## src/rtl/pipe_stage_buf.sv

```systemverilog
// pipe_stage_buf: parametrised inter-stage pipeline register with a
// valid/ready handshake and a 2-entry skid buffer.
// Optional feature macro: STAGE_PERF_EN builds the saturating stall and
// bubble counters. Without it the counter ports are tied to zero.
module pipe_stage_buf #(
  parameter int              WIDTH     = 32,
  parameter int              NCH       = 5,
  parameter logic [WIDTH-1:0] RESET_VAL = '0,
  parameter int              CNT_W     = 16
) (
  input  logic                 clk,
  input  logic                 reset,
  input  logic                 in_valid,
  output logic                 in_ready,
  input  logic [NCH*WIDTH-1:0] in_data,
  input  logic                 flush,
  output logic                 out_valid,
  input  logic                 out_ready,
  output logic [NCH*WIDTH-1:0] out_data,
  output logic [1:0]           occupancy,
  output logic [CNT_W-1:0]     stall_cnt,
  output logic [CNT_W-1:0]     bubble_cnt
);

  localparam int D = NCH * WIDTH;
  localparam logic [D-1:0] RST_BUS = {NCH{RESET_VAL}};

  // The state value doubles as the entry count.
  typedef enum logic [1:0] {
    EMPTY = 2'd0,
    ONE   = 2'd1,
    TWO   = 2'd2
  } state_t;

  state_t       state_q, state_d;
  logic [D-1:0] main_q, main_d;
  logic [D-1:0] skid_q, skid_d;
  logic         push, pop;

  // Handshake outputs decode only registered state, so a downstream stall
  // never reaches in_ready combinationally.
  assign in_ready  = (state_q != TWO);
  assign out_valid = (state_q != EMPTY);
  assign occupancy = 2'(state_q);
  assign out_data  = main_q;
  assign push      = in_valid & in_ready;
  assign pop       = out_valid & out_ready;

  // State and data registers; reset discards every held entry at once.
  always_ff @(posedge clk or posedge reset) begin
    if (reset) begin
      state_q <= EMPTY;
      main_q  <= RST_BUS;
      skid_q  <= RST_BUS;
    end else begin
      state_q <= state_d;
      main_q  <= main_d;
      skid_q  <= skid_d;
    end
  end

  // Next-state and data-load decisions; flush wins and empties the stage.
  always_comb begin
    state_d = state_q;
    main_d  = main_q;
    skid_d  = skid_q;
    if (flush) begin
      state_d = EMPTY;
      main_d  = RST_BUS;
      skid_d  = RST_BUS;
    end else begin
      case (state_q)
        EMPTY: begin
          if (push) begin
            state_d = ONE;
            main_d  = in_data;
          end
        end
        ONE: begin
          if (push && pop) begin
            main_d = in_data;
          end else if (push) begin
            state_d = TWO;
            skid_d  = in_data;
          end else if (pop) begin
            state_d = EMPTY;
            main_d  = RST_BUS;
          end
        end
        TWO: begin
          if (pop) begin
            state_d = ONE;
            main_d  = skid_q;
            skid_d  = RST_BUS;
          end
        end
        default: begin
          state_d = EMPTY;
          main_d  = RST_BUS;
          skid_d  = RST_BUS;
        end
      endcase
    end
  end

`ifdef STAGE_PERF_EN
  logic [CNT_W-1:0] stall_q, bubble_q;

  // Saturating performance counters; only reset clears them, not flush.
  always_ff @(posedge clk or posedge reset) begin
    if (reset) begin
      stall_q  <= '0;
      bubble_q <= '0;
    end else begin
      if (out_valid && !out_ready && (stall_q != {CNT_W{1'b1}}))
        stall_q <= stall_q + CNT_W'(1);
      if (!out_valid && (bubble_q != {CNT_W{1'b1}}))
        bubble_q <= bubble_q + CNT_W'(1);
    end
  end

  assign stall_cnt  = stall_q;
  assign bubble_cnt = bubble_q;
`else
  assign stall_cnt  = '0;
  assign bubble_cnt = '0;
`endif

endmodule

```

## config.mk

```make
export PLATFORM = ihp-sg13g2
export DESIGN_NAME = pipe_stage_buf
export DESIGN_NICKNAME = d
export VERILOG_FILES = /design/src/rtl/pipe_stage_buf.sv
export SDC_FILE = /design/constraint.sdc
export NUM_CORES = 1
export LEC_CHECK = 0
export ABC_CLOCK_PERIOD_IN_PS = 9800
export BUFFER_PORTS_ARGS = -buffer_cell sg13g2_buf_2
export CORE_MARGIN = 24
export CORE_UTILIZATION = 35
export CTS_CLUSTER_DIAMETER = 100
export DETAILED_ROUTE_END_ITERATION = 10
export GPL_TIMING_DRIVEN = 0
export PLACE_DENSITY = 0.65
export SYNTH_ARGS = -nofsm -noshare
export SYNTH_HDL_FRONTEND = slang
export SYNTH_SLANG_ARGS = --single-unit
```

## constraint.sdc

```tcl
create_clock -name clk -period 9.8 [get_ports clk]
set_input_delay 2.45 -clock clk [delete_from_list [all_inputs] [get_ports clk]]
set_output_delay 2.45 -clock clk [all_outputs]
set_load 0.05 [all_outputs]
```

==> metrics.txt, run 1 <==
outcome finished clean; CTS tree built; post-synth cell types 24; CP Data Arrival Time 2.30 ns; CTS Sinks 322; initial antenna violation count 0; core box area 84,300 sq um; Metal3 Wirelength between 30,000 and 40,000 microns; Sw Pwr 0.000765 W; CTS HTree Levels 3; buffers added on ports 326; Die ar. around 120,000 sq um; Seq cells post-synth 322; Post-CTS Setup Inserts 0; sw frac 0.203; P per Cell Area 101 nW/um^2; min cycle time layout approximately 4.7 ns; post-CTS sizing 0; register area share after synthesis 0.523; clock skew 0.00719 ns; Reg power frac 0.515; CTS Buf Count 52; total iterations of the first detailed-routing run 5; Skew-Pair Late Insertion Delay between 0.2 and 0.3 ns; clock share of power 0.348; WL per Instance 38.9 microns; max-cap violations 0; CP Max Fanout 8; slew at the pin closest to its max-slew limit 0.772 ns; final net count 2,222; number of global-route vias before repair 14.1k; max-fanout violation count 0; Max Fclk 211 MHz; worst slew margin relative to its limit 0.692; CTS Hold Bufs 0; Routed Antenna Nets 0; DR vias/cell 6.17; pin count of the biggest net entering global routing 9; dominant synthesized flop cell dfrbpq_1; final hold violation count 0; first-pass GRT wire length 116,000 microns; Ant. Diodes 0; DRC 0; Final Slew Violations 0; Final Core Density 0.443; synth warn 1; Leak 3210 nW; Max Root-Sink Buffers 3; Detailed Route WL 80,500 microns; Synth Area per Inst 20.5 sq um; Metal4 WL 1730 microns; R2R depth 10; endpoints failing setup 0; share of cells above drive strength 1 0.235; Rows 76; Via Count 12.8k; Worst setup SP type register; maximum vdd drop 1.98 mV; Internal Dissipation about 0.003 W; RSZ-0062 raised after global routing no; Remaining Overflow, GRT 0; Worst Hold Depth 1; Die Y 342 microns; DRT iter0 DRCs approximately 580; Hold Crit Class register to register; routed length on Metal2 41,700 microns; Reg clk slew, reported paths 0.03 ns; most common cell after layout, fill and taps aside buf_2; hpwl dp 64,800 microns; most frequent cells in the layout 363 x buf_2, 322 x dfrbpq_1, 320 x mux2_1; chip width ~340 microns; synthesized area 30,200 sq um; period utilization 0.484; Starting Density 0.358; tapcell count 0; total I/O pin count 361; Comb pwr share 0.138; area grow syn2layout 23.8%; Worst EP required about 7.4 ns; WS Path Type register to output port; clk root buf buf_16; setup TNS 0 ns; Synth Instances 1,469; GRT Overall Usage 0.0886; Setup crit end kind output port; routability congestion estimate around 0.57; fillers 4,925
## sequential cells by signal (all words and copies together), names as in the netlist
signal / flops
out_data: 160
skid_q: 160
occupancy: 2
## per-stage QoR
| step | instances | hold WS (ns) | setup slack [ns] | total power [W] | area, sq um |
|---|---|---|---|---|---|
| after global placement | 1826 | 0.308 | -0.739 | 0.00249 | 33300 |
| after detailed placement | 2003 | 0.309 | 4.89 | 0.00247 | 34600 |
| final | 2068 | 0.313 | 5.05 | 0.00376 | 37300 |
| after floorplan | 1500 | 0.299 | 1.72 | 0.00233 | 30400 |
| after global routing | 2068 | 0.323 | 4.80 | 0.00387 | 37300 |
| after CTS | 2068 | 0.317 | 4.90 | 0.00378 | 37300 |
## routing by layer
metal | part of all wire | global-route usage | up-vias
Metal1 | - | - | 6444
Metal2 | 0.52 | 0.210 | 6116
Metal3 | 0.46 | 0.147 | 202
Metal4 | 0.021 | 0.00348 | 0
Metal5 | 0 | 0 | -
## critical path, stage by stage, from the launching register on
cell and delay (ns):
dfrbpq_1 0.20, buf_8 0.09, nor2b_1 0.09, buf_2 0.11
buf_1 0.31, buf_8 0.17, buf_1 0.36, buf_8 0.18
buf_1 0.19, inv_1 0.12, buf_2 0.17
## cell families (layout without fill, tap and decap cells)
kind of cell / Yosys count / after routing / share of synthesized area
and+or+nand+nor: 493 / 493 / 0.158
DFF: 322 / 322 / 0.523
other: 1 / 32 / 0.000241
AOI/OAI and AO/OA: 166 / 166 / 0.0499
buffers and inverters: 166 / 734 / 0.0754
muxes: 321 / 321 / 0.193
## final timing paths
check	slack [ns]	from	to
min in group asynchronous	2.76	reset	skid_q[56]$_DFFE_PP0P_
min reg2reg	0.31	out_data[108]$_DFFE_PP0P_	out_data[108]$_DFFE_PP0P_
min	0.31	out_data[108]$_DFFE_PP0P_	out_data[108]$_DFFE_PP0P_
max in group asynchronous	5.75	reset	out_data[75]$_DFFE_PP0P_
max reg2reg	7.50	occupancy[1]$_DFFE_PP0P_	out_data[149]$_DFFE_PP0P_
max	5.05	occupancy[1]$_DFFE_PP0P_	in_ready
## cells in the mapped netlist (2+ instances only)
master | instances | share of area
buf_1 | 70 | 0.017
nand2b_1 | 160 | 0.048
o21ai_1 | 163 | 0.049
inv_2 | 2 | 0.00048
nand2_1 | 3 | 0.00072
buf_16 | 12 | 0.018
buf_4 | 15 | 0.0072
a21oi_1 | 3 | 0.00090
mux2_1 | 320 | 0.19
nor2b_1 | 2 | 0.00060
inv_1 | 3 | 0.00054
nor2_1 | 162 | 0.039
buf_2 | 37 | 0.011
buf_8 | 27 | 0.021
nand3b_1 | 160 | 0.067
dfrbpq_1 | 322 | 0.52
## final cells by class
cell class,instances,area (sq um),share of cell area
buffer,161,2240,0.0601
clock buffer,59,2650,0.0711
clock inverter,6,47.2,0.00126
inverter,5,30.8,0.000826
multi-input combinational,980,12100,0.324
sequential,322,15800,0.423
tie,32,232,0.00622
timing repair buffer,503,4240,0.114
## power groups by stage
stage / Clock, W / Combinational, W / Sequential (W)
global placement: 0 / 0.000491 / 0.00200
CTS: 0.00132 / 0.000524 / 0.00194
detailed placement: 0 / 0.000522 / 0.00195
global route: 0.00137 / 0.000554 / 0.00194
floorplan: 0 / 0.000248 / 0.00208
finish: 0.00131 / 0.000518 / 0.00194
No activity file was read; power rests on OpenSTA's default activity.
==> run 2, diff against run 1 <==
- ABC_CLOCK_PERIOD_IN_PS: 9800 -> 4650
- clock period: 9.8 -> 4.65 ns (I/O delays scaled with it)
==> metrics.txt, run 2 (same netlist as run 1, synthesis figures left out) <==
outcome finished clean; Sw Pwr 0.00160 W; period utilization 0.744; final hold violation count 0; Leak 3210 nW; endpoints failing setup 0; R2R setup slack 2.36 ns; RSZ-0062 raised after global routing no; GRT Overall Usage 0.0887; initial antenna violation count 0; CTS tree built; tapcell count 0; Max Root-Sink Buffers 3; CTS HTree Levels 3; share of cells above drive strength 1 0.234; Crit-path slowest cell buf_1; DRC 0; Max Used Layer Metal4; area grow syn2layout 23.7%; Remaining Overflow, GRT 0; Starting Density 0.358; Comb pwr share 0.138; core box area around 84,000 sq um; clock share of power 0.346; P per Cell Area ~210 nW/um^2; maximum vdd drop 5.41 mV; Worst setup SP type register; CP Buf/Inv Count 9; CTS Hold Bufs 0; Worst Setup SP occupancy[1]$_DFFE_PP0P_; min cycle time layout 3.46 ns; Ant. Diodes 0; WS Path Type register to output port; worst slew margin relative to its limit 0.695; Final Core Density 0.443; Metal4 WL around 1100 microns; Reg clk slew, reported paths 0.02 ns; slew at the pin closest to its max-slew limit roughly 0.77 ns; Setup crit end kind output port; chip width 342 microns; post-CTS sizing 0; Crit path max-delay family buffers and inverters; most common cell after layout, fill and taps aside buf_2; sw frac 0.203; pin count of the biggest net entering global routing 9; fillers 4,938; hold path start out_data[16]$_DFFE_PP0P_; max-cap violations 0; Detailed Route WL 80,700 microns; CTS Sinks 322; Rows 76; total I/O pin count 361; total iterations of the first detailed-routing run 4; Skew-Pair Late Insertion Delay 0.28 ns; worst path cell trace buf_8 > nor2b_1 > buf_2 > buf_1 > buf_8 > buf_1 > buf_8 > buf_1 > inv_1 > buf_2; most frequent cells in the layout 363 x buf_2, 322 x dfrbpq_1, 320 x mux2_1; DR vias/cell 6.13; Worst EP required 3.49 ns; Metal3 Wirelength between 30,000 and 40,000 microns; Routed Antenna Nets 0; DRT iter0 DRCs 569; Die ar. 117,000 sq um; buffers added on ports 326; clock skew 0.00615 ns; final net count 2,221; Post-CTS Setup Inserts 0; number of global-route vias before repair ~14k; CP Max Fanout 8; Die Y 342 microns; max-fanout violation count 0; routed length on Metal2 about 42,000 microns; first-pass GRT wire length 116,000 microns; setup TNS 0 ns; r2r startpoint occupancy[1]$_DFFE_PP0P_; hpwl dp about 65,000 microns; CP Data Arrival Time between 2 and 2.5 ns; CTS Buf Count between 50 and 60; clk root buf buf_16; WL per Instance 39.1 microns; Largest stage delay, worst path 0.36 ns; Max Fclk 289 MHz; Via Count 12.6k; routability congestion estimate 0.581; Internal Dissipation approximately 0.0063 W; Reg power frac 0.516; Final Slew Violations 0; Hold Crit Class register to register
==> run 2: cell types whose count changed in the layout (fill, tap and decap cells not counted), sizes merged <==
cell  delta
inv      -4
==> run 2: power by group through the flow <==
stage / combinational, W / sequential [W] / clock, W
3_3_place_gp: 0.00104 / 0.00415 / 0
3_5_place_dp: 0.00110 / 0.00411 / 0
4_1_cts: 0.00111 / 0.00408 / 0.00275
5_1_grt: 0.00117 / 0.00410 / 0.00285
6_report: 0.00110 / 0.00408 / 0.00273
2_1_floorplan: 0.000522 / 0.00434 / 0
==> run 2: worst paths after layout <==
check / endpoint / cells after the start
worst min register to register: out_data[16]$_DFFE_PP0P_ / 1
worst max-delay path: in_ready / 10
min in group asynchronous: skid_q[154]$_DFFE_PP0P_ / 3
max in group asynchronous: out_data[137]$_DFFE_PP0P_ / 6
worst max register to register: out_data[152]$_DFFE_PP0P_ / 10
worst min-delay path: out_data[16]$_DFFE_PP0P_ / 1
==> run 2: area by class of cell <==
type                            count  area, sq um  share of cell area
Timing Repair Buffer              503         4240               0.114
Clock inverter                      2         16.3            0.000438
Multi-Input combinational cell    980        12100               0.324
Sequential cell                   322        15800               0.423
Buffer                            161         2240              0.0601
Tie cell                           32          232             0.00623
Inverter                            5         32.7            0.000876
Clock buffer                       59         2650              0.0712
==> run 2: through the flow <==
step / area (sq um) / setup slack (ns) / total power (W) / instances / hold slack [ns]
5_1_grt: 37300 / 0.953 / 0.00812 / 2064 / 0.322
2_1_floorplan: 30400 / 0.540 / 0.00486 / 1500 / 0.299
3_5_place_dp: 34600 / 1.13 / 0.00522 / 2003 / 0.309
3_3_place_gp: 33300 / -0.873 / 0.00519 / 1826 / 0.308
6_report: 37300 / 1.19 / 0.00791 / 2064 / 0.312
4_1_cts: 37300 / 1.02 / 0.00794 / 2064 / 0.317
==> run 2: worst register-to-register path: cells and delay by family, from the launching register on <==
kind | cells | stage delay [ns]
multiplexers | 2 | 0.42
buffers and inverters | 6 | 1.35
flip-flops | 1 | 0.20
AND/OR/NAND/NOR | 2 | 0.19
==> run 2: layer usage <==
layer | GRT usage | up-vias
Metal1 | - | 6441
Metal2 | 0.212 | 6054
Metal3 | 0.148 | 153
Metal4 | 0.000761 | 0
Metal5 | 0 | -
==> run 3, diff against run 2 <==
- ABC_AREA: not set -> 1
- ABC_CLOCK_PERIOD_IN_PS: 4650 -> 3500
- clock period: 4.65 -> 3.5 ns (I/O delays scaled with it)
==> metrics.txt, run 3 <==
Crit path max-delay family buffers and inverters; Final Slew Violations 0; area grow syn2layout 22.7%; total iterations of the first detailed-routing run 5; pin count of the biggest net entering global routing 11; post-CTS sizing 0; dominant cell by count in the synthesized netlist nand2_1; Ant. Diodes 0; Final Core Density 0.437; first-pass GRT wire length between 100,000 and 150,000 microns; most frequent cells in the layout 715 x nand2_1, 394 x buf_2, 322 x nand3_1, 322 x dfrbpq_1, 317 x buf_1; GRT Overall Usage 0.0898; RSZ-0062 raised after global routing no; Die Y 356 microns; WL per Instance 29.9 microns; Skew-Pair Late Insertion Delay 0.29 ns; CP Data Arrival Time 2.90 ns; Post-CTS Setup Inserts 0; DRC 0; Rows 80; Metal3 Wirelength 47,000 microns; synth warn 1; hpwl dp 71,800 microns; chip width 356 microns; clock skew 0.00850 ns; Starting Density 0.356; most common cell after layout, fill and taps aside nand2_1; CTS Buf Count 51; Synth Instances roughly 2.3k; Worst setup SP type primary input; CP Buf/Inv Count 8; Hold Crit Class register to register; maximum vdd drop 13.6 mV; buffers added on ports around 330; post-synth top area cell dfrbpq_1; Metal4 WL approximately 1600 microns; initial antenna violation count 0; final hold violation count 0; slew at the pin closest to its max-slew limit 0.766 ns; Seq cells post-synth 322; largest family of logic cells by synthesized area simple AND/OR/NAND/NOR gates; WS Path Type primary input to register; total I/O pin count about 360; min cycle time layout around 2.7 ns; CTS tree built; dominant synthesized flop cell dfrbpq_1; ranking of synthesized cells by area dfrbpq_1 48%, nand2_1 16%, nand3_1 8.8%; Worst EP required approximately 3.7 ns; Die ar. roughly 130,000 sq um; Routed Antenna Nets 0; Crit-path slowest cell buf_1; Leak 3510 nW; fillers 5,779; Final WS setup 0.760 ns; Via Count 16.7k; Seq. cell area 15,800 sq um; post-synthesis mux area share 0; number of global-route vias before repair 17.9k; worst path cell trace buf_2 > nor2_2 > nand2_1 > buf_8 > buf_1 > nand2_2 > buf_8 > buf_16 > buf_1 > buf_16 > buf_1 > nand2_2 > nand2_1; P per Cell Area between 300 and 400 nW/um^2; XOR/XNOR Fraction of Synth Area 0; CTS HTree Levels 3; endpoints failing setup 0; routed length on Metal2 40,300 microns; CP Max Fanout 8; Detailed Route WL 89,000 microns; Remaining Overflow, GRT 0; routability congestion estimate 0.598; Max Root-Sink Buffers 3; most frequent CP cell buf_1; post-route cell area 40,700 sq um; core box area 93,000 sq um; area of the multi-input gates ~14,000 sq um; tapcell count 0; share of cells above drive strength 1 0.209; final net count 3,134; Reg clk slew, reported paths roughly 0.03 ns; max-cap violations 0; Largest stage delay, worst path 0.57 ns; clk root buf buf_16; period utilization 0.783; CTS Sinks 322; Max Fclk about 370 MHz; outcome finished clean; DR vias/cell 5.61; post-synth cell types 21; top post-synthesis cells by count 715 x nand2_1, 322 x dfrbpq_1, 322 x nand3_1, 163 x inv_1, 161 x o21ai_1; complex-gate fraction of the synthesized area 0.0440; CTS Hold Bufs 0; setup TNS 0 ns; register area share after synthesis 0.476; top cell type's share of synthesized area 0.476; dpl ws 0.396 ns; Simple-Gate Fraction of Synth Area 0.368; Synth Area per Inst 14.2 sq um; max-fanout violation count 0; synthesized area 33,200 sq um; placed inst area 38,000 sq um; worst slew margin relative to its limit 0.694; Setup crit end kind register; DRT iter0 DRCs 871
run 3: changes by cell type in the layout (fill, tap and decap cells not counted), moves of 159 or more:
| cell | previous run | this run |
|---|---|---|
| nand2_1 | 3 | 715 |
| nand3_1 | 0 | 322 |
| mux2_1 | 320 | 0 |
| inv_1 | 3 | 163 |
| nand2b_1 | 160 | 0 |
| nand3b_1 | 160 | 0 |
| nor2_1 | 162 | 2 |
| and2_1 | 1 | 160 |
run 3: per-stage QoR:
| stage | cells | hold WS (ns) | power [W] |
|---|---|---|---|
| finish | 2977 | 0.285 | 0.0129 |
| global route | 2977 | 0.298 | 0.0134 |
| CTS | 2976 | 0.285 | 0.0130 |
| detailed placement | 2915 | 0.277 | 0.00933 |
| global placement | 2688 | 0.275 | 0.00909 |
| floorplan | 2361 | 0.265 | 0.00821 |
run 3: cells by family (layout without fill, tap and decap cells):
| logic type | Yosys count | count (layout) |
|---|---|---|
| compound gates | 161 | 161 |
| other cells | 1 | 32 |
| flops | 322 | 322 |
| simple gates | 1467 | 1467 |
| buf+inv | 379 | 995 |
run 3: final timing paths:
| path | startpoint | slack, ns | endpoint | depth (start not counted) |
|---|---|---|---|---|
| max | flush | 0.76 | skid_q[25]$_DFFE_PP0P_ | 13 |
| min | skid_q[72]$_DFFE_PP0P_ | 0.28 | skid_q[72]$_DFFE_PP0P_ | 2 |
| max reg2reg | occupancy[1]$_DFFE_PP0P_ | 0.89 | skid_q[25]$_DFFE_PP0P_ | 16 |
| min reg2reg | skid_q[72]$_DFFE_PP0P_ | 0.28 | skid_q[72]$_DFFE_PP0P_ | 2 |
| max in group asynchronous | reset | 1.59 | out_data[63]$_DFFE_PP0P_ | 6 |
| min in group asynchronous | reset | 1.00 | skid_q[141]$_DFFE_PP0P_ | 3 |
run 3: per-layer routing:
metal / global-route usage / up-vias / share of wire
Metal1: - / 8760 / -
Metal2: 0.189 / 7649 / 0.45
Metal3: 0.171 / 284 / 0.53
Metal4: 0.000730 / 2 / 0.018
Metal5: 0 / - / 0.00012
run 3: area by class of cell:
type | count | area share
clock buffers | 59 | 0.0653
flip-flops and latches | 322 | 0.388
tie cells | 32 | 0.00571
plain buffers | 213 | 0.0684
repair buffers | 555 | 0.114
inverters | 166 | 0.0229
clock inverters | 2 | 0.000401
multi-input cells | 1628 | 0.336
run 3: where the power goes:
group | total (W) | internal (W) | switching (W)
registers | 0.00608 | 0.00586 | 0.000227
logic | 0.00321 | 0.00114 | 0.00206
clock network | 0.00364 | 0.00243 | 0.00121
total | 0.0129 | 0.00943 | 0.00350
run 3: worst reg2reg max path: stages, from the launching register on:
cell and delay (ns):
dfrbpq_1 0.19, buf_8 0.09, inv_4 0.03, buf_16 0.07, buf_1 0.23, nand2_2 0.19, nor2_2 0.08, o21ai_1 0.06
buf_4 0.13, nand2_2 0.05, buf_8 0.12, buf_16 0.09, buf_1 0.57, buf_16 0.22, buf_1 0.25, nand2_2 0.08
nand2_1 0.05
